===== config.mk =====
export PLATFORM = asap7
export DESIGN_NAME = digital_tube_driver
export DESIGN_NICKNAME = d
export VERILOG_FILES = /design/src/rtl/digital_tube_driver_pkg.sv /design/src/rtl/digital_tube_driver_hex_to_segment.sv /design/src/rtl/digital_tube_driver.sv
export SDC_FILE = /design/constraint.sdc
export NUM_CORES = 1
export LEC_CHECK = 0
export BUFFER_PORTS_ARGS = -buffer_cell BUFx2_ASAP7_75t_R
export CORE_UTILIZATION = 60
export CORNER = TC
export DETAILED_ROUTE_END_ITERATION = 8
export PLACE_DENSITY = 0.82
export SLEW_MARGIN = 20
export SYNTH_ARGS = -nofsm -noshare
export SYNTH_HDL_FRONTEND = slang
export SYNTH_SLANG_ARGS = --single-unit

===== constraint.sdc =====
# times in ps, capacitances in fF
create_clock -name iCpuClock -period 390 [get_ports iCpuClock]
set_input_delay 39 -clock iCpuClock [delete_from_list [all_inputs] [get_ports iCpuClock]]
set_output_delay 39 -clock iCpuClock [all_outputs]
set_load 1 [all_outputs]

===== src/rtl/digital_tube_driver_pkg.sv =====
// Shared definitions for the digital-tube display path.
// Contents: register address map, blank/off output constants, and the
// segment bit order {dp,g,f,e,d,c,b,a}, where a is bit 0 and dp is bit 7.
// All segment and enable levels are active-low.
package digital_tube_driver_pkg;

    localparam logic [1:0] TUBE_ADDR_LO    = 2'd0;  // digits 3..0, one hex nibble each
    localparam logic [1:0] TUBE_ADDR_HI    = 2'd1;  // digits 7..4
    localparam logic [1:0] TUBE_ADDR_BLANK = 2'd2;  // 1 = digit off
    localparam logic [1:0] TUBE_ADDR_DP    = 2'd3;  // 1 = decimal point lit

    localparam logic [7:0] BLANK_SHAPE = 8'hFF;     // all segments dark
    localparam logic [7:0] ALL_OFF     = 8'hFF;     // no digit enabled

    localparam int SEG_WIDTH = 7;                   // a..g
    localparam int SEG_DP    = 7;                   // dp sits above g

    // Build the full pin pattern from the a..g code and the dp request.
    function automatic logic [7:0] tube_shape(input logic dp_lit,
                                              input logic [SEG_WIDTH-1:0] seg);
        logic [7:0] shape;
        shape                  = {1'b1, seg};
        shape[SEG_DP]          = ~dp_lit;
        return shape;
    endfunction

endpackage


===== src/rtl/digital_tube_driver_hex_to_segment.sv =====
// hex_to_segment: combinational hex nibble to seven-segment decoder.
// Ports:
//   nibble  in  4  hex value 0..F
//   seg     out 7  active-low segments, bit 0 = a ... bit 6 = g
module hex_to_segment
    import digital_tube_driver_pkg::*;
(
    input  logic [3:0]           nibble,
    output logic [SEG_WIDTH-1:0] seg
);

    always_comb begin
        seg = 7'h7F;
        case (nibble)
            4'h0: seg = 7'h40;
            4'h1: seg = 7'h79;
            4'h2: seg = 7'h24;
            4'h3: seg = 7'h30;
            4'h4: seg = 7'h19;
            4'h5: seg = 7'h12;
            4'h6: seg = 7'h02;
            4'h7: seg = 7'h78;
            4'h8: seg = 7'h00;
            4'h9: seg = 7'h10;
            4'hA: seg = 7'h08;
            4'hB: seg = 7'h03;
            4'hC: seg = 7'h46;
            4'hD: seg = 7'h21;
            4'hE: seg = 7'h06;
            4'hF: seg = 7'h0E;
            default: seg = 7'h7F;
        endcase
    end

endmodule


===== src/rtl/digital_tube_driver.sv =====
// digital_tube_driver: CPU-writable 8-digit multiplexed seven-segment driver.
// Ports:
//   iCpuClock         in  1   clock for all state
//   iCpuReset         in  1   asynchronous reset, active-low
//   iDoTubeWrite      in  1   register write strobe
//   iTubeAddress      in  2   register select (lo word, hi word, blank, dp)
//   iTubeDataToWrite  in  16  write data; masks use [7:0]
//   oTubesNotEnable   out 8   digit enables, active-low, at most one low
//   oTubeShape        out 8   {dp,g,f,e,d,c,b,a}, active-low
module digital_tube_driver
    import digital_tube_driver_pkg::*;
#(
    parameter int SCAN_DIV = 20000,
    parameter int DIGITS   = 8
) (
    input  logic        iCpuClock,
    input  logic        iCpuReset,
    input  logic        iDoTubeWrite,
    input  logic [1:0]  iTubeAddress,
    input  logic [15:0] iTubeDataToWrite,
    output logic [7:0]  oTubesNotEnable,
    output logic [7:0]  oTubeShape
);

    localparam int CNT_W = $clog2(SCAN_DIV);
    localparam int IDX_W = $clog2(DIGITS);
    localparam logic [CNT_W-1:0] CNT_LAST = CNT_W'(SCAN_DIV - 1);

    logic [15:0]          lo_word;
    logic [15:0]          hi_word;
    logic [7:0]           blank_mask;
    logic [7:0]           dp_mask;
    logic [CNT_W-1:0]     scan_cnt;
    logic [IDX_W-1:0]     digit_idx;
    logic                 first_cycle;

    logic                 wrap;
    logic [15:0]          cur_word;
    logic [3:0]           cur_nibble;
    logic [SEG_WIDTH-1:0] cur_seg;

    assign wrap     = (scan_cnt == CNT_LAST);
    assign cur_word = digit_idx[2] ? hi_word : lo_word;

    always_comb begin
        cur_nibble = cur_word[3:0];
        case (digit_idx[1:0])
            2'd0: cur_nibble = cur_word[3:0];
            2'd1: cur_nibble = cur_word[7:4];
            2'd2: cur_nibble = cur_word[11:8];
            2'd3: cur_nibble = cur_word[15:12];
            default: cur_nibble = cur_word[3:0];
        endcase
    end

    hex_to_segment u_hex_to_segment (
        .nibble (cur_nibble),
        .seg    (cur_seg)
    );

    // Display outputs are computed from the pre-edge index and registers, so a
    // write landing on the same edge only becomes visible one cycle later.
    always_ff @(posedge iCpuClock or negedge iCpuReset) begin
        if (!iCpuReset) begin
            lo_word         <= '0;
            hi_word         <= '0;
            blank_mask      <= 8'hFF;
            dp_mask         <= '0;
            scan_cnt        <= '0;
            digit_idx       <= '0;
            first_cycle     <= 1'b1;
            oTubesNotEnable <= ALL_OFF;
            oTubeShape      <= BLANK_SHAPE;
        end else begin
            if (iDoTubeWrite) begin
                case (iTubeAddress)
                    TUBE_ADDR_LO:    lo_word    <= iTubeDataToWrite;
                    TUBE_ADDR_HI:    hi_word    <= iTubeDataToWrite;
                    TUBE_ADDR_BLANK: blank_mask <= iTubeDataToWrite[7:0];
                    TUBE_ADDR_DP:    dp_mask    <= iTubeDataToWrite[7:0];
                    default: ;
                endcase
            end

            first_cycle <= 1'b0;
            if (wrap) begin
                scan_cnt  <= '0;
                digit_idx <= digit_idx + IDX_W'(1);
            end else begin
                scan_cnt  <= scan_cnt + CNT_W'(1);
            end

            // One dark cycle at each digit change keeps the old pattern from
            // bleeding onto the next digit while the drivers switch.
            if (wrap || first_cycle || blank_mask[digit_idx]) begin
                oTubesNotEnable <= ALL_OFF;
                oTubeShape      <= BLANK_SHAPE;
            end else begin
                oTubesNotEnable <= ~(8'h01 << digit_idx);
                oTubeShape      <= tube_shape(dp_mask[digit_idx], cur_seg);
            end
        end
    end

endmodule


* Word-level counts from Yosys, hierarchy flattened *
Memory sizes are Yosys's and may differ from the RTL's.
Cells that the tools add are included.

word-level totals
  bits in registers = 83
  bits in read-only memories = 112
  output and inout port bits = 16
  logic and storage cells = 40
  memories = 1

operators by class
  add/sub/neg operators = 2
  magnitude comparators = 1
  eq/ne operators = 7
  shift-type cells = 1
  muxes and demuxes = 9
  bitwise operators = 2
  reduce and logical (&&, ||, !) cells = 8

memory list
  name             words  bits a word  read ports  clocked after Yosys merged registers in  wr ports  RTL line                                  RTL
  (no name shown)  16     7            1           0                                        0         digital_tube_driver_hex_to_segment.sv:14  case (nibble)

operators with widths
  kind                                                                           count
  16-bit two-way mux                                                             1
  8-bit two-way mux                                                              2
  4-bit one-hot mux with 4 select lines                                          1
  15-bit by 1-bit adder with 15-bit output (second input constant)               1
  15-bit == test (second input constant)                                         1
  15-bit two-way mux                                                             1
  2-bit == test (second input constant)                                          4
  8-bit inverter                                                                 1
  2-bit AND reduction                                                            4
  1-bit by 3-bit left shift with 8-bit output (first input constant)             1
  1-bit binary-select mux with 3-bit select                                      2
  2-bit by 1-bit == test with 1-bit output (second input constant)               2
  2-bit logical NOT                                                              2
  3-bit by 4-bit less-than comparator with 1-bit output (second input constant)  1
  3-bit by 1-bit adder with 3-bit output (second input constant)                 1
  1-bit logical OR                                                               2
  1-bit two-way mux                                                              2
  1-bit inverter                                                                 1

* Depth between registers and ports, before layout *
Gate-level depths: netlist of run 1.

  depth after elaboration = 4
  depth in mapped cells = 9
  gate-level depth less buffers = 7

* Modules after synthesis *
From an unflattened synthesis of run 1, not the netlist that was laid out.

unflattened totals
  cell total of the unflattened synthesis = 397
  area total of the unflattened synthesis = 60.011 µm²

modules (own cells, without submodules)
  module               instances  cells each  area an instance (µm²)
  digital_tube_driver  1          361         56.541
  hex_to_segment       1          36          3.470

* Worst setup path before layout of run 1 *
OpenSTA, ideal clock, no wires.

  path type = register to register
  start = register scan_cnt[0]
  end = register scan_cnt[14]
  data arrival time = 337.1 ps
  slack = 34.3 ps
  stages on the path, launching flop included = 8
  buffers on the path = 0
  period minus slack after synthesis = 355.7 ps
  cells stage by stage = DFFASRHQNx1 -> OR5x1 -> OR4x1 -> OR3x1 -> OR4x1 -> OR2x2 -> XNOR2x1 -> AND2x4

on the way
  word-level cells in the longest chain between the ends = 2
  elaborated cells between the ends (all ways) = 3
  those cells by class = add/sub: 1; eq/ne: 1; mux: 1

ends and longest elaborated chain
  what                                                                               RTL line                                              RTL
  from (decl)                                                                        digital_tube_driver.sv:33                             logic [CNT_W-1:0] scan_cnt;
  from (signal assigned)                                                             digital_tube_driver.sv:90                             scan_cnt <= scan_cnt + CNT_W'(1);
  15-bit by 1-bit adder with 15-bit output / 15-bit == test (equally long branches)  digital_tube_driver.sv:90, digital_tube_driver.sv:42
  15-bit two-way mux *                                                               digital_tube_driver.sv:86                             if (wrap) begin

Every way passes the cells marked *; elsewhere a longest branch is shown, timed or not.
A chain may end at the register's enable or synchronous reset.

* Final worst setup path of run 1 *
Ends and elaborated chain as after synthesis.

==> run_results.csv, run 1 <==
group,metric,value,unit
logic_synthesis,synth_common_cells,"83 x DFFASRHQNx1, 68 x AO21x1, 54 x NOR2x1",
grt,grt_pass1_vias,3632,
clock_network,cts_sinks,83,
floorplan,core,95.5,sq um
logic_synthesis,yosys.area.top_type,"DFFASRHQNx1",
logic_synthesis,yosysSeqAreaShare,53.5,%
timing,tightest_slew,160,ps
pwr,seqPwrFrac,48.6,%
pwr,internal_power,0.346,mW
final_layout,final_layout_size_suffix_gt1_share,29.2,%
grt,grt_pass1_wl,1660,um
clock_network,clk_latency,68,ps
clock_network,cts_resized,0,
timing,fin_skew,8.21,ps
clock_network,root_buffer,"BUFx2",
floorplan,core.rowCount,36,
floorplan,dieArea,142,sq um
final_layout,fin_area,70.3,sq um
clock_network,clkTransAtPathRegs,46,ps
final_layout,area_delta_synth_final,19.6,%
pwr,p_sw_share,33.4,%
pwr,p_leak,45.7,nW
drt,route.layer.m2.wl,350,um
timing,layout_min_cycle_time,358,ps
placement,numPortBuffers,36,
pwr,ir_drop,2.65,mV
final_layout,num_antenna_cells,0,
drt,viasPerCell,6.35,
final_layout,final_util,73.6,%
grt,grt_max_degree,46,
drt,vias,3875,
clock_network,post-cts-setup-buffers,0,
clock_network,h-tree-depth,3,
drt,drcViolationCount,0,
clock_network,cts_buffers,9,
critical_path,start_kind,"flip-flop",
logic_synthesis,avgSynthCellArea,0.152,sq um
critical_path,r2r_cells,7,
drt,m4WireLength,112,um
final_layout,multiInputGateArea,24.5,sq um
timing,slew_headroom,50.1,%
floorplan,boundaryPins,37,
drt,wire_per_inst,1.61,um
min_path,hold_path_depth,3,
grt,grt_usage,9.07,%
placement,dp_hpwl,679,um
timing,tns,0,ps
critical_path,cp.arrival,417,ps
critical_path,end_kind,"flip-flop",
pwr,p_switching,0.173,mW
logic_synthesis,synth_fa_ha_area_share,0.223,%
logic_synthesis,yosysMostFrequentCell,"DFFASRHQNx1",
run_status,outcome,"finished clean",
final_layout,nets,554,
critical_path,cp_max_fo,5,
logic_synthesis,synthSimpleGateAreaFrac,20.2,%
logic_synthesis,syn_inst,386,
logic_synthesis,synth_compound_area_share,17.3,%
timing,setup_viol,0,
pwr,p_clk_share,25.8,%
logic_synthesis,synth_area_leaders,"DFFASRHQNx1 53%, AO21x1 10%, NOR2x1 8.0%, AND2x2 4.5%, OR3x1 3.1%",
drt,drtAntennaViolNets,0,
final_layout,nFillCells,492,
drt,dr_wl_m3,492,um
critical_path,critical_path_class,"reg -> reg",
pwr,pwr-share-comb,25.5,%
logic_synthesis,ys_async_sr_fraction,100,%
logic_synthesis,synthXorXnorAreaFrac,3.84,%
pwr,power.density,7380,mW/mm^2
timing,finalCritPeriodShare,91.8,%
critical_path,worst_ep_required_time,449,ps
timing,maxSlewViolCount,0,
clock_network,cts_tree,"built",
job,max_cap_violations,0,
placement,globalplace.congestion,0.544,
timing,max_freq,2790,MHz
final_layout,regArea,31.5,sq um
timing,hold_viol_final,0,
logic_synthesis,syn_area,58.8,sq um
logic_synthesis,synth_comb_area_leader,"simple AND/OR/NAND/NOR gates",
drt,wl,982,um
logic_synthesis,synth_top_area_share,53.5,%
logic_synthesis,synth_warnings,1,
clock_network,clockBufferDepth,2,
min_path,hold_path.class,"in -> reg",
drt,drt_iter0_markers,153,
floorplan,start_util,61.6,%
floorplan,fp.dieH,11.9,um
clock_network,cts_hold_buffers,21,
timing,rsz0062_at_grt,"no",
drt,drt_first_pass_iters,3,
floorplan,dieWidth,11.9,um
logic_synthesis,synth.distinct_cells,29,
logic_synthesis,synthFlopType,"DFFASRHQNx1",
logic_synthesis,ys_ff_latch,83,
grt,grt_overflow_total,0,
pwr,finalPower,0.519,mW
placement,post_dp_cell_area,66.7,sq um
==> stage by stage <==
stage | setup WS, ps | hold slack [ps] | instances
2_1_floorplan | 34.3 | 12.3 | 468
3_3_place_gp | 43.1 | 58.5 | 567
3_5_place_dp | 37.3 | 60.4 | 567
4_1_cts | 32.4 | 0.156 | 604
5_1_grt | 24.3 | 0.819 | 610
6_report | 31.9 | 5.80 | 610
==> worst max-delay path: stages (launching register included) <==
cell	delay [ps]
DFFASRHQNx1	84
OR5x1	68
OR4x1	53
OR3x1	36
OR4x1	44
OR2x2	28
XNOR2x1	13
AND2x4	20
==> sequential cells by signal (all words and copies together) (netlist names) <==
signal,cells
blank_mask,8
digit_idx,3
dp_mask,8
first_cycle,1
hi_word,16
lo_word,16
oTubeShape,8
oTubesNotEnable,8
scan_cnt,15
==> cell usage in the layout, fill, tap and decap left out, types with 2 or more instances in the layout <==
cell type,instances
AO21x1,68
OR2x2,5
XNOR2x2,5
OAI21x1,3
INVx1,32
NOR2x1,54
BUFx2,71
XOR2x2,8
OR3x1,21
BUFx3,9
AO221x1,6
AOI21x1,3
OR4x1,2
OA211x2,7
AND2x2,30
INVx4,2
AND4x1,2
OA21x2,5
OR5x1,2
TIEHIx1,83
DFFASRHQNx1,83
OA22x2,6
NAND2x1,10
AND3x1,7
BUFx6f,2
==> power groups by stage <==
stage	Clock (mW)	Combinational (mW)	Sequential, mW
floorplan	0	0.105	0.257
global placement	0	0.125	0.259
detailed placement	0	0.127	0.260
CTS	0.135	0.131	0.252
global route	0.142	0.140	0.254
finish	0.134	0.133	0.252
==> path summary, 6_finish.rpt <==
kind                                startpoint       endpoint  slack, ps
max                                scan_cnt[0]   scan_cnt[14]         32
min                        iTubeDataToWrite[3]     lo_word[3]          6
max reg2reg                        scan_cnt[0]   scan_cnt[14]         32
min reg2reg                        scan_cnt[0]    scan_cnt[0]         60
max in group asynchronous            iCpuReset  oTubeShape[7]        247
min in group asynchronous            iCpuReset   scan_cnt[14]         16
==> cells by family after synthesis <==
kind of cell / count (synthesis)
xor+xnor: 14
flops: 83
simple gates: 134
other cells: 2
compound gates: 101
fa+ha+maj: 1
buf+inv: 51
==> cell type report <==
type / instances / area share [%]
clock inverter: 6 / 1.12
clock buffer: 10 / 1.18
multi-input combinational: 250 / 34.8
tie: 84 / 5.22
inverter: 32 / 1.99
timing repair buffer: 73 / 7.96
tap: 72 / 2.99
sequential: 83 / 44.7
==> per-layer routing <==
layer	track usage [%]	share of wire, %
M7	0	0
M4	2.54	11
M2	21.6	36
M6	0	0
M3	17.8	50
M5	2.88	2.7
No activity file was read; power rests on OpenSTA's default activity.
==> run 2, diff against run 1 <==
- SETUP_SLACK_MARGIN: unset -> 10.0
- SYNTH_HIERARCHICAL: unset -> 1
- SYNTH_MINIMUM_KEEP_SIZE: unset -> 0
- clock period: 390 -> 370 ps (I/O delays scaled with it)
==> run 2 against run 1 <==
  * Global-route usage about the same
  * Flip-flop and latch count is the same
  * The run now ends with hold timing unresolved
  * Via count is 7.0% higher
  * Final cell count increased by 2.8%
  * Critical path type unchanged
  * Hold slack got worse by 11 ps
  * Die area increased by 1.7%
  * Sequential power is 7% higher
  * Largest power group unchanged
  * Clock power about the same
  * Routed wire length is 8.8% higher
  * First-iteration DRC count fell by 22%
==> run_results.csv, run 2 <==
group,metric,value,unit
drt,drcViolationCount,0,
drt,drt_first_pass_iters,4,
final_layout,stdcell_count,627,
critical_path,cp_max_fo,6,
logic_synthesis,syn_inst,397,
timing,finalCritPeriodShare,98.1,%
timing,tightest_slew,231,ps
final_layout,largest_registers,"hi_word x16, lo_word x16, scan_cnt x15",
clock_network,root_buffer,"BUFx2",
grt,grt_overflow_total,0,
timing,fin_skew,8.80,ps
final_layout,final_layout_size_suffix_gt1_share,30.5,%
drt,drt_iter0_markers,119,
timing,max_freq,2760,MHz
floorplan,boundaryPins,37,
critical_path,cpMaxStageDelayCell,"DFFASRHQNx1",
clock_network,cts_sinks,83,
critical_path,start_kind,"flip-flop",
final_layout,num_antenna_cells,0,
placement,post_dp_cell_area,67.8,sq um
logic_synthesis,synth_common_cells,"83 x DFFASRHQNx1, 63 x AO21x1, 53 x NOR2x1",
clock_network,clockBufferDepth,2,
final_layout,nFillCells,505,
logic_synthesis,synth_area_leaders,"DFFASRHQNx1 52%, AO21x1 9.2%, NOR2x1 7.7%, OR3x1 3.6%, AND2x2 3.1%",
timing,fin_ws,7.03,ps
placement,globalplace.congestion,0.565,
timing,hold_slack,-4.74,ps
placement,dp_hpwl,739,um
logic_synthesis,ys_ff_latch,83,
critical_path,path_buf_inv,2,
critical_path,slowest_delay,87,ps
final_layout,area_delta_synth_final,19.6,%
final_layout,fin_area,71.8,sq um
timing,rsz0062_at_grt,"yes",
logic_synthesis,synth_top_area_share,52.4,%
pwr,ir_drop,2.89,mV
timing,slew_headroom,27.9,%
pwr,power.density,7600,mW/mm^2
critical_path,critical_path_class,"reg -> reg",
drt,wl,1070,um
clock_network,clkTransAtPathRegs,39,ps
final_layout,layout_common_cells,"83 x DFFASRHQNx1, 83 x TIEHIx1, 70 x BUFx2, 63 x AO21x1, 53 x NOR2x1",
final_layout,nets,571,
logic_synthesis,yosysSeqAreaShare,52.4,%
logic_synthesis,avgSynthCellArea,0.151,sq um
logic_synthesis,yosys.area.top_type,"DFFASRHQNx1",
timing,tns,0,ps
placement,numPortBuffers,36,
job,max_cap_violations,0,
run_status,outcome,"complete, but fails checks",
clock_network,clk_latency,68,ps
logic_synthesis,synth.distinct_cells,41,
logic_synthesis,synthFlopType,"DFFASRHQNx1",
critical_path,worst_ep_required_time,420,ps
drt,wire_per_inst,1.70,um
drt,vias,4145,
floorplan,start_util,62.1,%
critical_path,end_kind,"flip-flop",
logic_synthesis,synth_warnings,33,
clock_network,cts_buffers,9,
critical_path,cp.arrival,413,ps
drt,viasPerCell,6.61,
floorplan,core.rowCount,36,
grt,grt_max_degree,58,
timing,setup_viol,0,
grt,grt_usage,9.02,%
timing,hold_viol_final,4,
pwr,p_leak,49.5,nW
floorplan,core,96.6,sq um
floorplan,fp.dieH,12,um
clock_network,h-tree-depth,3,
critical_path,cp_top_family,"simple AND/OR/NAND/NOR gates",
placement,placedCellCount,578,
logic_synthesis,syn_area,60.0,sq um
grt,grt_pass1_wl,1750,um
run_status,failed_checks,"hold timing",
floorplan,dieArea,144,sq um
grt,grt_pass1_vias,3727,
placement,place_ws,15.8,ps
min_path,hold_path.class,"in -> async",
drt,drtAntennaViolNets,0,
timing,maxSlewViolCount,0,
logic_synthesis,yosysMostFrequentCell,"DFFASRHQNx1",
logic_synthesis,ys_async_sr_fraction,100,%
floorplan,dieWidth,12,um
clock_network,cts_tree,"built",
critical_path,critical_path.cell_chain,"BUFx6f > AND2x4 > AO21x1 > OA211x2 > AO21x1 > OAI21x1 > BUFx3 > AND4x1 > OR2x2 > OR3x1 > OR2x2",
timing,layout_min_cycle_time,363,ps
run 2: cell types whose count changed in the layout (fill, tap and decap cells not counted), moves of 5 or more:
cell / before / now
AND2x2: 30 / 20
BUFx3: 9 / 19
AND3x1: 7 / 14
OR2x2: 5 / 11
AO21x1: 68 / 63
AO221x1: 6 / 1
OA22x2: 6 / 1
OAI21x1: 3 / 8
run 2: report_power, final:
part / total [mW] / internal, mW / switching, mW
Sequential: 0.269 / 0.245 / 0.0232
Clock: 0.137 / 0.0431 / 0.0936
Combinational: 0.140 / 0.0751 / 0.0648
Total: 0.545 / 0.364 / 0.182
run 2: repair_timing:
item,4_1_cts,5_1_grt
hold buffers,22,2
endpoints found under the setup margin,1,5
gates cloned,0,1
pin swaps,0,2
setup buffers,2,6
endpoints found under the hold margin,47,3
resized for setup,0,4
run 2: cells by family (layout without fill, tap and decap cells):
kind of cell / Yosys count / count (layout) / synth area share [%]
flip-flops: 83 / 83 / 52.4
other: 2 / 84 / 0.146
AO/OA/AOI/OAI: 92 / 92 / 15.2
buffers and inverters: 57 / 133 / 6.03
AND/OR/NAND/NOR: 152 / 152 / 23.3
XOR/XNOR: 10 / 10 / 2.70
adder cells (fa/ha/maj): 1 / 1 / 0.219
run 2: worst paths after layout:
kind	start	to	slack, ps	cells after the start
max in group asynchronous	iCpuReset	blank_mask[1]	262	1
setup / recovery	digit_idx[0]	oTubeShape[3]	7	11
hold reg to reg	scan_cnt[0]	scan_cnt[0]	62	0
min in group iCpuClock	iTubeDataToWrite[7]	dp_mask[7]	4	3
hold / removal	iCpuReset	scan_cnt[0]	-5	1
setup reg to reg	digit_idx[0]	oTubeShape[3]	7	11
run 2: per-stage QoR:
stage	total power, mW	utilization (%)
finish	0.545	74.3
global route	0.562	74.3
CTS	0.540	73.4
detailed placement	0.406	70.2
global placement	0.404	70.2
floorplan	0.383	-
run 2: layout make-up:
| cell class | count | area [sq um] | area share [%] |
|---|---|---|---|
| sequential | 83 | 31.5 | 43.8 |
| multi-input combinational | 255 | 24.9 | 34.7 |
| timing repair buffer | 83 | 6.62 | 9.22 |
| tie | 84 | 3.67 | 5.12 |
| tap | 72 | 2.10 | 2.92 |
| inverter | 34 | 1.66 | 2.32 |
| clock buffer | 11 | 0.904 | 1.26 |
| clock inverter | 5 | 0.452 | 0.630 |
run 2: routing by layer:
metal	vias up	part of all wire (%)	track usage (%)	wire [um]
M4	26	10	2.44	110
M7	-	0	0	0
M6	0	0	0	0
M5	0	2.2	2.47	23
M3	313	51	18.2	540
M2	2263	37	21.3	393
M1	1543	-	-	-
==> run 3, diff against run 2 <==
- CELL_PAD_IN_SITES_DETAIL_PLACEMENT: unset -> 1
- CELL_PAD_IN_SITES_GLOBAL_PLACEMENT: unset -> 2
- CORE_UTILIZATION: 60 -> 42
- HOLD_SLACK_MARGIN: unset -> 8.0
- PLACE_DENSITY: 0.82 -> unset
- PLACE_DENSITY_LB_ADDON: unset -> 0.1
==> run 3 against run 2 <==
  * Critical endpoint unchanged
  * Routed wire length increased by 12%
  * Non-clock buffer count increased by 1
  * Die area increased by 35%
  * The run now ends clean
  * Core utilization decreased by 22 points
  * Total power increased by 6.9%
  * Flip-flop and latch count unchanged
  * Final cell count increased by 2.4%
  * Fmax increased by 2.1%
  * Global-route usage decreased by 1.1 points
  * Via count decreased by 2.9%
==> run_results.csv, run 3 (synthesis gave the netlist of run 2 again) <==
group,metric,value,unit
run_status,outcome,"finished clean",
final_layout,nFillCells,963,
timing,fin_ws,14.6,ps
placement,numPortBuffers,36,
grt,grt_max_degree,33,
floorplan,fp.dieH,14.0,um
critical_path,slowest_delay,74,ps
drt,viasPerCell,6.27,
timing,fin_skew,4.00,ps
pwr,p_switching,0.178,mW
min_path,hold_path_depth,3,
grt,grt_usage,7.93,%
grt,grt_overflow_total,0,
drt,drt_first_pass_iters,4,
clock_network,root_buffer,"BUFx4",
pwr,internal_power,0.405,mW
grt,top_usage_layer,"M2",
drt,drt_iter0_markers,73,
timing,rsz0062_at_grt,"yes",
timing,setup_viol,0,
clock_network,cts_buffers,9,
final_layout,area_delta_synth_final,21.0,%
grt,grt_use_m2,18.3,%
timing,tns,0,ps
critical_path,end_kind,"flip-flop",
placement,dp_hpwl,837,um
critical_path,cp_max_fo,12,
floorplan,core.rowCount,43,
job,max_cap_violations,0,
drt,route.layer.m2.wl,492,um
timing,hold_viol_final,0,
critical_path,worst_ep_required_time,419,ps
min_path,hold_path.class,"in -> reg",
critical_path,critical_path_class,"reg -> reg",
drt,m4WireLength,63,um
timing,finalCritPeriodShare,96.0,%
critical_path,cp_top_family,"simple AND/OR/NAND/NOR gates",
pwr,p_leak,49.4,nW
critical_path,r2r_setup_slack,15,ps
drt,dr_wl_m3,610,um
critical_path,r2r_cells,11,
clock_network,h-tree-depth,3,
timing,hold_slack,12.0,ps
critical_path,path_buf_inv,2,
pwr,p_sw_share,30.5,%
grt,use_m4,1.94,%
pwr,p_clk_share,29.2,%
timing,tightest_slew,145,ps
critical_path,cp.depth,11,
clock_network,clockBufferDepth,2,
pwr,power.density,8020,mW/mm^2
floorplan,start_util,43.5,%
clock_network,cts_tree,"built",
critical_path,start_kind,"flip-flop",
drt,vias,4024,
floorplan,core,138,sq um
timing,slew_headroom,54.7,%
placement,post_dp_cell_area,68.1,sq um
clock_network,clkTransAtPathRegs,25,ps
drt,drtAntennaViolNets,0,
clock_network,cts_sinks,83,
grt,grt_pass1_vias,3829,
pwr,ir_drop,2.74,mV
timing,layout_min_cycle_time,355,ps
final_layout,num_antenna_cells,0,
critical_path,cp.arrival,405,ps
final_layout,fin_area,72.6,sq um
drt,wire_per_inst,1.87,um
floorplan,boundaryPins,37,
final_layout,multiInputGateArea,24.9,sq um
placement,place_ws,20.3,ps
final_layout,regArea,31.5,sq um
critical_path,critical_path.cell_chain,"BUFx4f > AND2x2 > AO21x1 > OA211x2 > AO21x1 > OAI21x1 > BUFx6f > AND4x1 > OR2x2 > OR3x1 > OR2x2",
grt,m3_usage,15.8,%
final_layout,largest_registers,"hi_word x16, lo_word x16, scan_cnt x15",
timing,max_freq,2810,MHz
pwr,seqPwrFrac,46.2,%
drt,wl,1200,um
floorplan,dieWidth,14.0,um
clock_network,clk_latency,65,ps
grt,grt_pass1_wl,1950,um
critical_path,cpMaxStageDelayCell,"DFFASRHQNx1",
floorplan,dieArea,195,sq um
pwr,pwr-share-comb,24.5,%
pwr,finalPower,0.583,mW
final_layout,nets,572,
final_layout,layout_common_cells,"83 x DFFASRHQNx1, 83 x TIEHIx1, 64 x BUFx2, 63 x AO21x1, 53 x NOR2x1",
timing,maxSlewViolCount,0,
placement,globalplace.congestion,0.551,
final_layout,final_layout_size_suffix_gt1_share,30.6,%
drt,drcViolationCount,0,
-- run 3: cell types whose count changed in the layout (fill, tap and decap cells not counted), sizes merged --
cell / change
INV: -2
BUF: +3
-- run 3: final cells by class --
class,instances,area share (%)
inverters,34,2.29
well taps,86,3.45
repair buffers,84,9.17
flip-flops and latches,83,43.3
clock inverters,3,0.301
tie cells,84,5.06
multi-input cells,255,34.2
clock buffers,13,2.17
-- run 3: per-stage QoR --
step	utilization, %	std cells
final	52.7	642
after global routing	52.7	642
after CTS	52.1	635
after detailed placement	49.3	592
after global placement	49.3	592
after floorplan	-	479
-- run 3: per-layer routing --
metal | up-vias | share of wire (%)
M1 | 1546 | -
M2 | 2303 | 41
M3 | 146 | 51
M4 | 29 | 5.2
M5 | 0 | 2.8
M6 | 0 | 0
M7 | - | 0
-- run 3: worst register-to-register path, stage by stage (launching register included) --
cell         delay (ps)
DFFASRHQNx1          74
BUFx4f               34
AND2x2               27
AO21x1               21
OA211x2              31
AO21x1               26
OAI21x1              19
BUFx6f               28
AND4x1               30
OR2x2                20
OR3x1                14
OR2x2                18
-- run 3: final timing paths --
check	startpoint	end
worst min-delay path	iTubeDataToWrite[5]	dp_mask[5]
max in group asynchronous	iCpuReset	blank_mask[3]
worst min register to register	scan_cnt[0]	scan_cnt[0]
worst max-delay path	digit_idx[0]	oTubeShape[3]
worst max register to register	digit_idx[0]	oTubeShape[3]
min in group asynchronous	iCpuReset	oTubeShape[0]
-- run 3: what timing repair did --
| item | in CTS | in global routing |
|---|---|---|
| hold buffers | 27 | 1 |
| gates resized for setup | 0 | 4 |
| endpoints found under the setup margin | 0 | 4 |
| setup buffers | 0 | 6 |
| endpoints found under the hold margin | 77 | 1 |
-- run 3: power groups by stage --
| stage | sequential (mW) | combinational [mW] | clock, mW |
|---|---|---|---|
| floorplan | 0.271 | 0.111 | 0 |
| CTS | 0.270 | 0.137 | 0.174 |
| global placement | 0.276 | 0.130 | 0 |
| finish | 0.269 | 0.143 | 0.170 |
| global route | 0.271 | 0.152 | 0.182 |
| detailed placement | 0.276 | 0.132 | 0 |
